**src/rtl/jtframe_lfbuf_ddr_pkg.sv**
```systemverilog
// Shared definitions for the line frame buffer DDR arbiter: FSM state encoding,
// DDR port widths and the burst length normalisation helper.
package jtframe_lfbuf_ddr_pkg;

  localparam int DW  = 64;
  localparam int BEW = 8;
  localparam int BCW = 8;

  typedef enum logic [1:0] {
    ST_IDLE   = 2'd0,
    ST_WR     = 2'd1,
    ST_RDCMD  = 2'd2,
    ST_RDDATA = 2'd3
  } arb_state_t;

  // A zero burst count means a single beat
  function automatic logic [BCW-1:0] burst_len(input logic [BCW-1:0] bc);
    logic [BCW-1:0] len;
    if (bc == {BCW{1'b0}}) begin
      len = {{(BCW-1){1'b0}}, 1'b1};
    end else begin
      len = bc;
    end
    return len;
  endfunction

endpackage

```
**src/rtl/jtframe_lfbuf_ddr_arb_cnt.sv**
```systemverilog
// Burst beat counter shared by the write and read-data phases. Holds the number
// of beats still owed; zero means no burst is in progress.
module jtframe_lfbuf_ddr_arb_cnt
  import jtframe_lfbuf_ddr_pkg::*;
(
  input  logic           clk,
  input  logic           rst,
  input  logic           load,
  input  logic           dec,
  input  logic [BCW-1:0] len,
  output logic           empty,
  output logic           last
);

  logic [BCW-1:0] cnt_q, cnt_d;
  logic [BCW-1:0] len_n;

  // Load may coincide with the first beat of a write burst
  always_comb begin
    len_n = burst_len(len);
    if (load && dec) begin
      cnt_d = len_n - {{(BCW-1){1'b0}}, 1'b1};
    end else if (load) begin
      cnt_d = len_n;
    end else if (dec && (cnt_q != {BCW{1'b0}})) begin
      cnt_d = cnt_q - {{(BCW-1){1'b0}}, 1'b1};
    end else begin
      cnt_d = cnt_q;
    end
  end

  always_ff @(posedge clk or posedge rst) begin
    if (rst) begin
      cnt_q <= {BCW{1'b0}};
    end else begin
      cnt_q <= cnt_d;
    end
  end

  always_comb begin
    empty = (cnt_q == {BCW{1'b0}});
    if (load) begin
      last = dec & (len_n == {{(BCW-1){1'b0}}, 1'b1});
    end else begin
      last = dec & (cnt_q == {{(BCW-1){1'b0}}, 1'b1});
    end
  end

endmodule

```
**src/rtl/jtframe_lfbuf_ddr_arb.sv**
```systemverilog
// Burst-level arbiter sharing one DDR port between the line frame buffer (c0)
// and a general requester (c1). Define JTFRAME_LFBUF_ARB_STATS_EN for grant statistics.
module jtframe_lfbuf_ddr_arb
  import jtframe_lfbuf_ddr_pkg::*;
#(
  parameter int AW      = 29,
  parameter int WAITW   = 6,
  parameter int MAXWAIT = 48
) (
  input  logic           clk,
  input  logic           rst,

  input  logic [AW-1:0]  c0_addr,
  input  logic [BCW-1:0] c0_burstcnt,
  input  logic           c0_rd,
  input  logic           c0_we,
  input  logic [DW-1:0]  c0_din,
  input  logic [BEW-1:0] c0_be,
  output logic           c0_busy,
  output logic           c0_dout_ready,

  input  logic [AW-1:0]  c1_addr,
  input  logic [BCW-1:0] c1_burstcnt,
  input  logic           c1_rd,
  input  logic           c1_we,
  input  logic [DW-1:0]  c1_din,
  input  logic [BEW-1:0] c1_be,
  output logic           c1_busy,
  output logic           c1_dout_ready,

  output logic [DW-1:0]  dout,

  output logic           ddram_clk,
  input  logic           ddram_busy,
  output logic [AW-1:0]  ddram_addr,
  output logic [BCW-1:0] ddram_burstcnt,
  output logic           ddram_rd,
  output logic           ddram_we,
  output logic [DW-1:0]  ddram_din,
  output logic [BEW-1:0] ddram_be,
  input  logic [DW-1:0]  ddram_dout,
  input  logic           ddram_dout_ready,

  output logic           grant
`ifdef JTFRAME_LFBUF_ARB_STATS_EN
  ,
  output logic [15:0]    c0_bursts,
  output logic [15:0]    c1_bursts,
  output logic [15:0]    c1_forced
`endif
);

  localparam logic [WAITW-1:0] MAXW = WAITW'(MAXWAIT);

  arb_state_t       state_q, state_d;
  logic             grant_q, grant_d;
  logic             bubble_q, bubble_d;
  logic [WAITW-1:0] waitcnt_q, waitcnt_d;

  logic             req0_s, req1_s, forced_s, win_s, win_we_s;
  logic [AW-1:0]    sel_addr_s;
  logic [BCW-1:0]   sel_bc_s;
  logic [DW-1:0]    sel_din_s;
  logic [BEW-1:0]   sel_be_s;
  logic             sel_rd_s, sel_we_s;
  logic             wr_beat_s, rd_acc_s, rd_beat_s;
  logic             cnt_load_s, cnt_dec_s, cnt_empty_s, cnt_last_s;

  assign ddram_clk = clk;
  assign dout      = ddram_dout;
  assign grant     = grant_q;

  // Right after a write the previous owner yields to a waiting peer for one arbitration
  always_comb begin
    req0_s   = c0_rd | c0_we;
    req1_s   = c1_rd | c1_we;
    forced_s = req1_s & (waitcnt_q == MAXW);
    win_s    = req1_s & (~req0_s | forced_s | (bubble_q & ~grant_q));
    win_we_s = win_s ? c1_we : c0_we;
  end

  always_comb begin
    if (grant_q) begin
      sel_addr_s = c1_addr;
      sel_bc_s   = c1_burstcnt;
      sel_din_s  = c1_din;
      sel_be_s   = c1_be;
      sel_rd_s   = c1_rd;
      sel_we_s   = c1_we;
    end else begin
      sel_addr_s = c0_addr;
      sel_bc_s   = c0_burstcnt;
      sel_din_s  = c0_din;
      sel_be_s   = c0_be;
      sel_rd_s   = c0_rd;
      sel_we_s   = c0_we;
    end
  end

  always_comb begin
    wr_beat_s  = (state_q == ST_WR) & sel_we_s & ~ddram_busy;
    rd_acc_s   = (state_q == ST_RDCMD) & sel_rd_s & ~ddram_busy;
    rd_beat_s  = (state_q == ST_RDDATA) & ddram_dout_ready;
    cnt_load_s = (wr_beat_s & cnt_empty_s) | rd_acc_s;
    cnt_dec_s  = wr_beat_s | rd_beat_s;
  end

  jtframe_lfbuf_ddr_arb_cnt u_cnt (
    .clk   (clk),
    .rst   (rst),
    .load  (cnt_load_s),
    .dec   (cnt_dec_s),
    .len   (sel_bc_s),
    .empty (cnt_empty_s),
    .last  (cnt_last_s)
  );

  always_ff @(posedge clk or posedge rst) begin
    if (rst) begin
      state_q   <= ST_IDLE;
      grant_q   <= 1'b0;
      bubble_q  <= 1'b0;
      waitcnt_q <= {WAITW{1'b0}};
    end else begin
      state_q   <= state_d;
      grant_q   <= grant_d;
      bubble_q  <= bubble_d;
      waitcnt_q <= waitcnt_d;
    end
  end

  always_comb begin
    state_d   = state_q;
    grant_d   = grant_q;
    bubble_d  = 1'b0;
    waitcnt_d = waitcnt_q;
    case (state_q)
      ST_IDLE: begin
        if (req0_s || req1_s) begin
          grant_d = win_s;
          state_d = win_we_s ? ST_WR : ST_RDCMD;
          if (win_s) begin
            waitcnt_d = {WAITW{1'b0}};
          end else if (req1_s && (waitcnt_q != MAXW)) begin
            waitcnt_d = waitcnt_q + {{(WAITW-1){1'b0}}, 1'b1};
          end else begin
            waitcnt_d = waitcnt_q;
          end
        end else begin
          state_d = ST_IDLE;
        end
      end
      ST_WR: begin
        if (cnt_last_s) begin
          state_d  = ST_IDLE;
          bubble_d = 1'b1;
        end else begin
          state_d = ST_WR;
        end
      end
      ST_RDCMD: begin
        if (rd_acc_s) begin
          state_d = ST_RDDATA;
        end else begin
          state_d = ST_RDCMD;
        end
      end
      ST_RDDATA: begin
        if (cnt_last_s) begin
          state_d = ST_IDLE;
        end else begin
          state_d = ST_RDDATA;
        end
      end
      default: begin
        state_d = ST_IDLE;
      end
    endcase
  end

  // Strobes reach the DDR only in the phase that owns them; stray read beats go nowhere
  always_comb begin
    ddram_addr     = sel_addr_s;
    ddram_burstcnt = burst_len(sel_bc_s);
    ddram_din      = sel_din_s;
    ddram_be       = sel_be_s;
    ddram_rd       = 1'b0;
    ddram_we       = 1'b0;
    c0_busy        = 1'b1;
    c1_busy        = 1'b1;
    c0_dout_ready  = 1'b0;
    c1_dout_ready  = 1'b0;
    case (state_q)
      ST_WR, ST_RDCMD: begin
        ddram_we = (state_q == ST_WR) & sel_we_s;
        ddram_rd = (state_q == ST_RDCMD) & sel_rd_s;
        if (grant_q) begin
          c1_busy = ddram_busy;
        end else begin
          c0_busy = ddram_busy;
        end
      end
      ST_RDDATA: begin
        if (grant_q) begin
          c1_dout_ready = ddram_dout_ready;
        end else begin
          c0_dout_ready = ddram_dout_ready;
        end
      end
      default: begin
        ddram_rd = 1'b0;
      end
    endcase
  end

`ifdef JTFRAME_LFBUF_ARB_STATS_EN
  logic        grant_ev_s;
  logic [15:0] c0_bursts_q, c0_bursts_d;
  logic [15:0] c1_bursts_q, c1_bursts_d;
  logic [15:0] c1_forced_q, c1_forced_d;

  // Saturating grant statistics; a forced grant is one taken from a requesting c0
  always_comb begin
    grant_ev_s  = (state_q == ST_IDLE) & (req0_s | req1_s);
    c0_bursts_d = c0_bursts_q;
    c1_bursts_d = c1_bursts_q;
    c1_forced_d = c1_forced_q;
    if (grant_ev_s && !win_s && (c0_bursts_q != 16'hFFFF)) begin
      c0_bursts_d = c0_bursts_q + 16'd1;
    end else begin
      c0_bursts_d = c0_bursts_q;
    end
    if (grant_ev_s && win_s && (c1_bursts_q != 16'hFFFF)) begin
      c1_bursts_d = c1_bursts_q + 16'd1;
    end else begin
      c1_bursts_d = c1_bursts_q;
    end
    if (grant_ev_s && win_s && forced_s && req0_s && (c1_forced_q != 16'hFFFF)) begin
      c1_forced_d = c1_forced_q + 16'd1;
    end else begin
      c1_forced_d = c1_forced_q;
    end
  end

  always_ff @(posedge clk or posedge rst) begin
    if (rst) begin
      c0_bursts_q <= 16'd0;
      c1_bursts_q <= 16'd0;
      c1_forced_q <= 16'd0;
    end else begin
      c0_bursts_q <= c0_bursts_d;
      c1_bursts_q <= c1_bursts_d;
      c1_forced_q <= c1_forced_d;
    end
  end

  assign c0_bursts = c0_bursts_q;
  assign c1_bursts = c1_bursts_q;
  assign c1_forced = c1_forced_q;
`endif

endmodule

```
**config.mk**
```make
export PLATFORM = asap7
export DESIGN_NAME = jtframe_lfbuf_ddr_arb
export DESIGN_NICKNAME = d
export VERILOG_FILES = /design/src/rtl/jtframe_lfbuf_ddr_pkg.sv /design/src/rtl/jtframe_lfbuf_ddr_arb_cnt.sv /design/src/rtl/jtframe_lfbuf_ddr_arb.sv
export SDC_FILE = /design/constraint.sdc
export NUM_CORES = 1
export LEC_CHECK = 0
export ABC_AREA = 1
export BUFFER_PORTS_ARGS = -buffer_cell BUFx2_ASAP7_75t_R
export CAP_MARGIN = 20
export CORE_AREA = 1.5 1.5 14.6 14.8
export CORNER = TC
export DETAILED_ROUTE_END_ITERATION = 10
export DIE_AREA = 0 0 16.1 16.3
export GPL_ROUTABILITY_DRIVEN = 0
export PLACE_DENSITY = 0.7
export SYNTH_ARGS = -nofsm -noshare
export SYNTH_HDL_FRONTEND = slang
export SYNTH_HIERARCHICAL = 1
export SYNTH_MINIMUM_KEEP_SIZE = 0
export SYNTH_SLANG_ARGS = --single-unit
```
**constraint.sdc**
```tcl
# times in ps, capacitances in fF
create_clock -name clk -period 560 [get_ports clk]
set_clock_uncertainty 20 [all_clocks]
set_input_delay 0 -clock clk [delete_from_list [all_inputs] [get_ports clk]]
set_output_delay 0 -clock clk [all_outputs]
set_load 2 [all_outputs]
```
==> summary.md, run 1 <==
| Metric | Value |
|---|---|
| Skew-Pair Late Insertion Delay | `53 ps` |
| Number of synthesized register bits | `18` |
| IO Port Bufs | `342` |
| Avg Cell Area, Syn | `0.100 um^2` |
| N_diodes | `0` |
| Critical path endpoint category | `flop` |
| Finished Cell Area | `85.2 um^2` |
| Max incr delay on CP | `86 ps` |
| M4 Use GR | `9.94%` |
| I/O Pins | `471` |
| Drt total wl | `2850 um` |
| DIE WIDTH | `16.1 um` |
| WHS | `-0.255 ps` |
| DRT antenna net count | `0` |
| Clock buffer depth | `2` |
| Inserted Clock Buffers | `3` |
| Outcome | `finished with violations` |
| Max rail drop VDD | `1190 uV` |
| Dpl hpwl | `2190 um` |
| Final setup viols | `0` |
| Commonest non-fill, non-tap cell in the layout | `BUFx2` |
| Global routing usage on M2 | `22.8%` |
| Setup tns final | `0 ps` |
| Worst-margin pin slew | `213 ps` |
| Placed cell area | `74.1 um^2` |
| Number of global-route vias before repair | `6301` |
| RSZ-0062 raised after global routing | `false` |
| Commonest cells after routing, fill and taps aside | `BUFx2 (485), AO21x1 (116), AND2x2 (115)` |
| Layout cell share with drive strength beyond 1 | `69.1%` |
| Period utilization | `77.4%` |
| GRT Overall Usage | `12.2%` |
| Die height | `16.3 um` |
| Synthesis Warnings | `33` |
| Synth Cell Area | `53.1 um^2` |
| FMAX | `2310 MHz` |
| Area grow syn2layout | `60.5%` |
| Ys async rst share | `100%` |
| DRC violations left | `0` |
| Post-CTS sizing | `0` |
| Worst Hold Class | `in -> out` |
| Critical path launch point type | `flop` |
| Hold Violations, Final | `1` |
| Num rows | `48` |
| Post-DR vias/cell | `6.46` |
| Critical Path, Cell by Cell | `NAND2x2, NOR3x2, NAND3x2, INVx1, AND3x1, AO21x2, AND2x2, AO32x1, INVx1, AOI22x1, OAI21x1, BUFx2` |
| Initial Utilization | `31.4%` |
| Most used cell, CP | `INVx1` |
| Top_reg_cell synth | `DFFASRHQNx1` |
| M3 Usage GRT | `21.1%` |
| Initial drt markers | `150` |
| Critical path's top delay family | `simple AND/OR/NAND/NOR gates` |
| Min Tclk post-route | `434 ps` |
| Pin count of the biggest net entering global routing | `80` |
| CTS Root Cell | `BUFx4` |
| Slew Limit Fails | `0` |
| GRT overflow | `0` |
| Slowest cell on crit path | `DFFASRHQNx1` |
| Max-Cap Viols | `0` |
| Core area | `169 um^2` |
| Data arrival, critical path | `453 ps` |
| Worst Path Class, Setup | `reg -> reg` |
| Final nets | `1231` |
| Failing checks | `hold timing` |
| Seq/Total Area, Yosys | `12.9%` |
| WP buf/inv | `3` |
| Slew headroom | `33.5%` |
| TritonCTS clock tree | `done` |
| H-tree levels | `1` |
| Mapped Cells | `531` |
| CP max FO | `12` |
| Die area | `262 um^2` |
| Wire per inst | `2.75 um` |
| Via total after detailed routing | `6695` |
| Most used routing layer | `M2` |
| Data required time of the critical path | `579 ps` |
| DR pass1 iterations | `4` |
| Distinct cells, synth | `34` |
| Cell Pwr Density | `3700 nW/um^2` |
| First-pass GRT wire length | `3930 um` |
| Leak Pwr | `70.5 nW` |
| Clock transition at path regs | `24 ps` |
[what timing repair did]
action | 4_1_cts | 5_1_grt
hold buffers | 143 | 0
setup endpoints to repair | 0 | 0
endpoints found under the hold margin | 92 | 0
setup buffers | 0 | 0
[cell families after synthesis]
group | share of synthesized area, %
flops | 12.9
buf+inv | 18.2
compound gates | 32.0
xor+xnor | 2.11
simple gates | 34.7
other cells | 0.165
[synth_stat cells (all sizes together), types with 4 or more instances]
master | count | area (um^2)
AND2 | 120 | 10.8
AND3 | 4 | 0.350
AO21 | 120 | 10.6
AOI21 | 20 | 2.33
BUF | 100 | 7.81
DFFASRHQN | 18 | 6.82
INV | 41 | 1.85
NAND2 | 25 | 2.42
NAND3 | 4 | 0.773
NOR2 | 24 | 2.39
NOR3 | 5 | 0.933
OA21 | 6 | 0.612
OAI21 | 19 | 2.22
OR3 | 6 | 0.539
XOR2 | 6 | 0.962
[flip-flops by register name (all words and copies together), names as in the netlist]
| register | cells |
|---|---|
| bubble_q | 1 |
| waitcnt_q | 6 |
| u_cnt/cnt_q | 8 |
| state_q | 2 |
| grant | 1 |
[through the flow]
stage               setup slack, ps  total power [mW]  utilization (%)  instances
floorplan                       190             0.204                -        547
global placement                146             0.250             43.7        889
detailed placement              141             0.250             43.7        889
CTS                             128             0.315             50.3       1036
global route                    109             0.326             50.3       1036
finish                          126             0.316             50.3       1036
[final timing paths]
kind | from | to | slack (ps) | cells after the start
worst max-delay path | u_cnt/cnt_q[2]$_DFFE_PP0P_ | state_q[0]$_DFF_PP0_ | 126 | 12
worst min-delay path | ddram_dout[61] | dout[61] | -0.3 | 1
worst max register to register | u_cnt/cnt_q[2]$_DFFE_PP0P_ | state_q[0]$_DFF_PP0_ | 126 | 12
worst min register to register | u_cnt/cnt_q[6]$_DFFE_PP0P_ | u_cnt/cnt_q[6]$_DFFE_PP0P_ | 55 | 2
max in group asynchronous | rst | bubble_q$_DFF_PP0_ | 483 | 6
min in group asynchronous | rst | waitcnt_q[4]$_DFFE_PP0P_ | 14 | 6
[report_power, final]
part           switching (mW)  total, mW  leakage, nW  internal (mW)
logic                  0.0944      0.209         66.1          0.115
clock network          0.0164     0.0456         1.14         0.0292
registers              0.0155     0.0609         3.24         0.0453
total                   0.126      0.316         70.5          0.189
[routing by layer]
| metal | wire, um | share of wire [%] |
|---|---|---|
| M7 | 0 | 0 |
| M3 | 1100 | 39 |
| M5 | 335 | 12 |
| M4 | 559 | 20 |
| M2 | 851 | 30 |
| M6 | 0 | 0 |
[worst reg2reg max path, delay by kind of cell, from the launching register on]
family | cells | stage delay (ps)
AO/OA/AOI/OAI | 4 | 116
AND/OR/NAND/NOR | 5 | 149
buffers and inverters | 3 | 51
flip-flops | 1 | 86
[area by class of cell]
type                            count  area, um^2
Fill cell                         904        84.1
Sequential cell                    18        6.82
Multi-Input combinational cell    370        36.5
Inverter                           41        1.87
Tap cell                           96        2.80
Clock buffer                        5       0.816
Timing Repair Buffer              488        35.6
Tie cell                           18       0.787
(Power assumes the default switching activity.)
==> run 2: changes to the inputs <==
--- a/config.mk
+++ b/config.mk
@@ -8,12 +8,12 @@
 export ABC_AREA = 1
 export BUFFER_PORTS_ARGS = -buffer_cell BUFx2_ASAP7_75t_R
 export CAP_MARGIN = 20
-export CORE_AREA = 1.5 1.5 14.6 14.8
+export CORE_AREA = 1.5 1.5 14.7 14.9
 export CORNER = TC
 export DETAILED_ROUTE_END_ITERATION = 10
-export DIE_AREA = 0 0 16.1 16.3
+export DIE_AREA = 0 0 16.2 16.4
 export GPL_ROUTABILITY_DRIVEN = 0
-export PLACE_DENSITY = 0.7
+export PLACE_DENSITY = 0.69
 export SYNTH_ARGS = -nofsm -noshare
 export SYNTH_HDL_FRONTEND = slang
 export SYNTH_HIERARCHICAL = 1
==> constraint.sdc (replaced) <==
# times in ps, capacitances in fF
create_clock -name clk -period 445 [get_ports clk]
set_clock_uncertainty 20 [all_clocks]
set_input_delay 0 -clock clk [delete_from_list [all_inputs] [get_ports clk]]
set_output_delay 0 -clock clk [all_outputs]
set_load 2 [all_outputs]
==> summary.md, run 2 (synthesized netlist as in run 1, its figures left out) <==
| Metric | Value |
|---|---|
| Slew Limit Fails | `0 (unchanged)` |
| I/O Pins | `471 (unchanged)` |
| Max reg flops | `8 (unchanged)` |
| Wire per inst | `2.62 um (was 2.75 um)` |
| Post-Place Setup Slack | `27.1 ps (was 141 ps)` |
| DRC violations left | `0 (unchanged)` |
| Commonest cells after routing, fill and taps aside | `BUFx2 (492), AO21x1 (116), AND2x2 (114) (was BUFx2 (485), AO21x1 (116), AND2x2 (115))` |
| Hold Violations, Final | `1 (unchanged)` |
| Finished Cell Area | `86.2 um^2 (was 85.2 um^2)` |
| Data required time of the critical path | `462 ps (was 579 ps)` |
| Biggest register | `u_cnt/cnt_q (unchanged)` |
| Skew-Pair Late Insertion Delay | `54 ps (was 53 ps)` |
| Drt total wl | `2750 um (was 2850 um)` |
| Clock transition at path regs | `25 ps (was 24 ps)` |
| Worst Path Class, Setup | `reg -> reg (unchanged)` |
| Critical path launch point type | `flop (unchanged)` |
| Outcome | `finished with violations (unchanged)` |
| Final WS setup | `27.7 ps (was 126 ps)` |
| Fillers | `947 (was 904)` |
| FMAX | `2400 MHz (was 2310 MHz)` |
| Data arrival, critical path | `434 ps (was 453 ps)` |
| Placed cell area | `74.4 um^2 (was 74.1 um^2)` |
| Final setup viols | `0 (unchanged)` |
| Die area | `266 um^2 (was 262 um^2)` |
| Dpl hpwl | `2040 um (was 2190 um)` |
| Inserted Clock Buffers | `3 (unchanged)` |
| DRT antenna net count | `0 (unchanged)` |
| Min Tclk post-route | `417 ps (was 434 ps)` |
| Post-DR vias/cell | `6.42 (was 6.46)` |
| N_diodes | `0 (unchanged)` |
| Initial Utilization | `30.5% (was 31.4%)` |
| WHS | `-0.977 ps (was -0.255 ps)` |
| Area grow syn2layout | `62.4% (was 60.5%)` |
| Clock buffer depth | `2 (unchanged)` |
| Die height | `16.4 um (was 16.3 um)` |
| Worst-margin pin slew | `296 ps (was 213 ps)` |
| First-pass GRT wire length | `3880 um (was 3930 um)` |
| Failing checks | `hold timing (unchanged)` |
| Pin count of the biggest net entering global routing | `81 (was 80)` |
| IO Port Bufs | `342 (unchanged)` |
| Number of global-route vias before repair | `6492 (was 6301)` |
| Num rows | `49 (was 48)` |
| Largest registers | `u_cnt/cnt_q: 8 flops, waitcnt_q: 6 flops, state_q: 2 flops (unchanged)` |
| Cell Pwr Density | `4560 nW/um^2 (was 3700 nW/um^2)` |
| Critical path endpoint category | `flop (unchanged)` |
| Setup tns final | `0 ps (unchanged)` |
| Leak Pwr | `71.5 nW (was 70.5 nW)` |
| Layout cell share with drive strength beyond 1 | `69.6% (was 69.1%)` |
| Via total after detailed routing | `6747 (was 6695)` |
| Core area | `174 um^2 (was 169 um^2)` |
| Slew headroom | `7.46% (was 33.5%)` |
| Worst Hold Class | `in -> out (unchanged)` |
| Final nets | `1244 (was 1231)` |
| TritonCTS clock tree | `done (unchanged)` |
| Initial drt markers | `144 (was 150)` |
| CTS Root Cell | `BUFx4 (unchanged)` |
| GRT Overall Usage | `11.7% (was 12.2%)` |
| DIE WIDTH | `16.2 um (was 16.1 um)` |
| Commonest non-fill, non-tap cell in the layout | `BUFx2 (unchanged)` |
| Period utilization | `93.8% (was 77.4%)` |
| H-tree levels | `1 (unchanged)` |
| Max rail drop VDD | `1430 uV (was 1190 uV)` |
| Max-Cap Viols | `0 (unchanged)` |
| RSZ-0062 raised after global routing | `false (unchanged)` |
| CP max FO | `12 (unchanged)` |
| GRT overflow | `0 (unchanged)` |
| DR pass1 iterations | `4 (unchanged)` |
==> run 2: cell types whose count changed in the layout (fill, tap and decap cells not counted), sizes merged <==
cell and delta:
BUF +13
==> run 2: routing by layer <==
layer  vias to the layer above  track usage, %  wire length, um
M1                        2478               -                -
M2                        3269            21.2              787
M3                         697            21.4             1120
M4                         303            8.13              491
M5                           0            7.42              360
M6                           0               0                0
M7                           -               0                0
==> run 2: worst paths after layout <==
check	from	end	slack, ps	depth (start not counted)
setup reg to reg	u_cnt/cnt_q[1]$_DFFE_PP0P_	state_q[0]$_DFF_PP0_	28	12
min in group asynchronous	rst	waitcnt_q[4]$_DFFE_PP0P_	13	6
setup / recovery	u_cnt/cnt_q[1]$_DFFE_PP0P_	state_q[0]$_DFF_PP0_	28	12
hold / removal	ddram_dout[56]	dout[56]	-1	1
hold reg to reg	u_cnt/cnt_q[6]$_DFFE_PP0P_	u_cnt/cnt_q[6]$_DFFE_PP0P_	56	2
max in group asynchronous	rst	state_q[0]$_DFF_PP0_	367	6
==> run 2: what timing repair did <==
item,4_1_cts,5_1_grt
hold buffers,150,0
setup buffers,0,4
resized for setup,0,1
endpoints found under the setup margin,0,2
endpoints found under the hold margin,92,0
==> run 2: per-stage QoR <==
stage                     std cells  total power [mW]  utilization, %
after global placement          893             0.316            42.7
after global routing           1051             0.407            49.5
after floorplan                 547             0.257               -
final                          1051             0.393            49.5
after CTS                      1047             0.386            49.2
after detailed placement        893             0.317            42.7
==> run 2: where the power goes <==
group / switching (mW) / leakage [nW] / internal, mW
Sequential: 0.0166 / 3.24 / 0.0570
Combinational: 0.123 / 67.6 / 0.153
Clock: 0.0201 / 0.733 / 0.0238
Total: 0.159 / 71.5 / 0.234
==> run 2: worst max-delay path, cell delays in order (launching register included) <==
cell and delay [ps]:
DFFASRHQNx1 80, NAND2x2 31, NOR3x2 26, NAND3x2 19
INVx1 16, AND3x1 20, AO21x2 44, AND2x4 39
AO32x1 41, INVx1 15, AOI22x1 15, OAI21x1 10
BUFx2 20
==> run 2: layout make-up <==
cell class / instances / area (um^2) / area share, %
Clock buffer: 5 / 0.583 / 0.676
Inverter: 41 / 1.87 / 2.16
Multi-Input combinational cell: 370 / 36.6 / 42.4
Sequential cell: 18 / 6.82 / 7.91
Tap cell: 98 / 2.86 / 3.31
Tie cell: 18 / 0.787 / 0.913
Timing Repair Buffer: 501 / 36.7 / 42.6
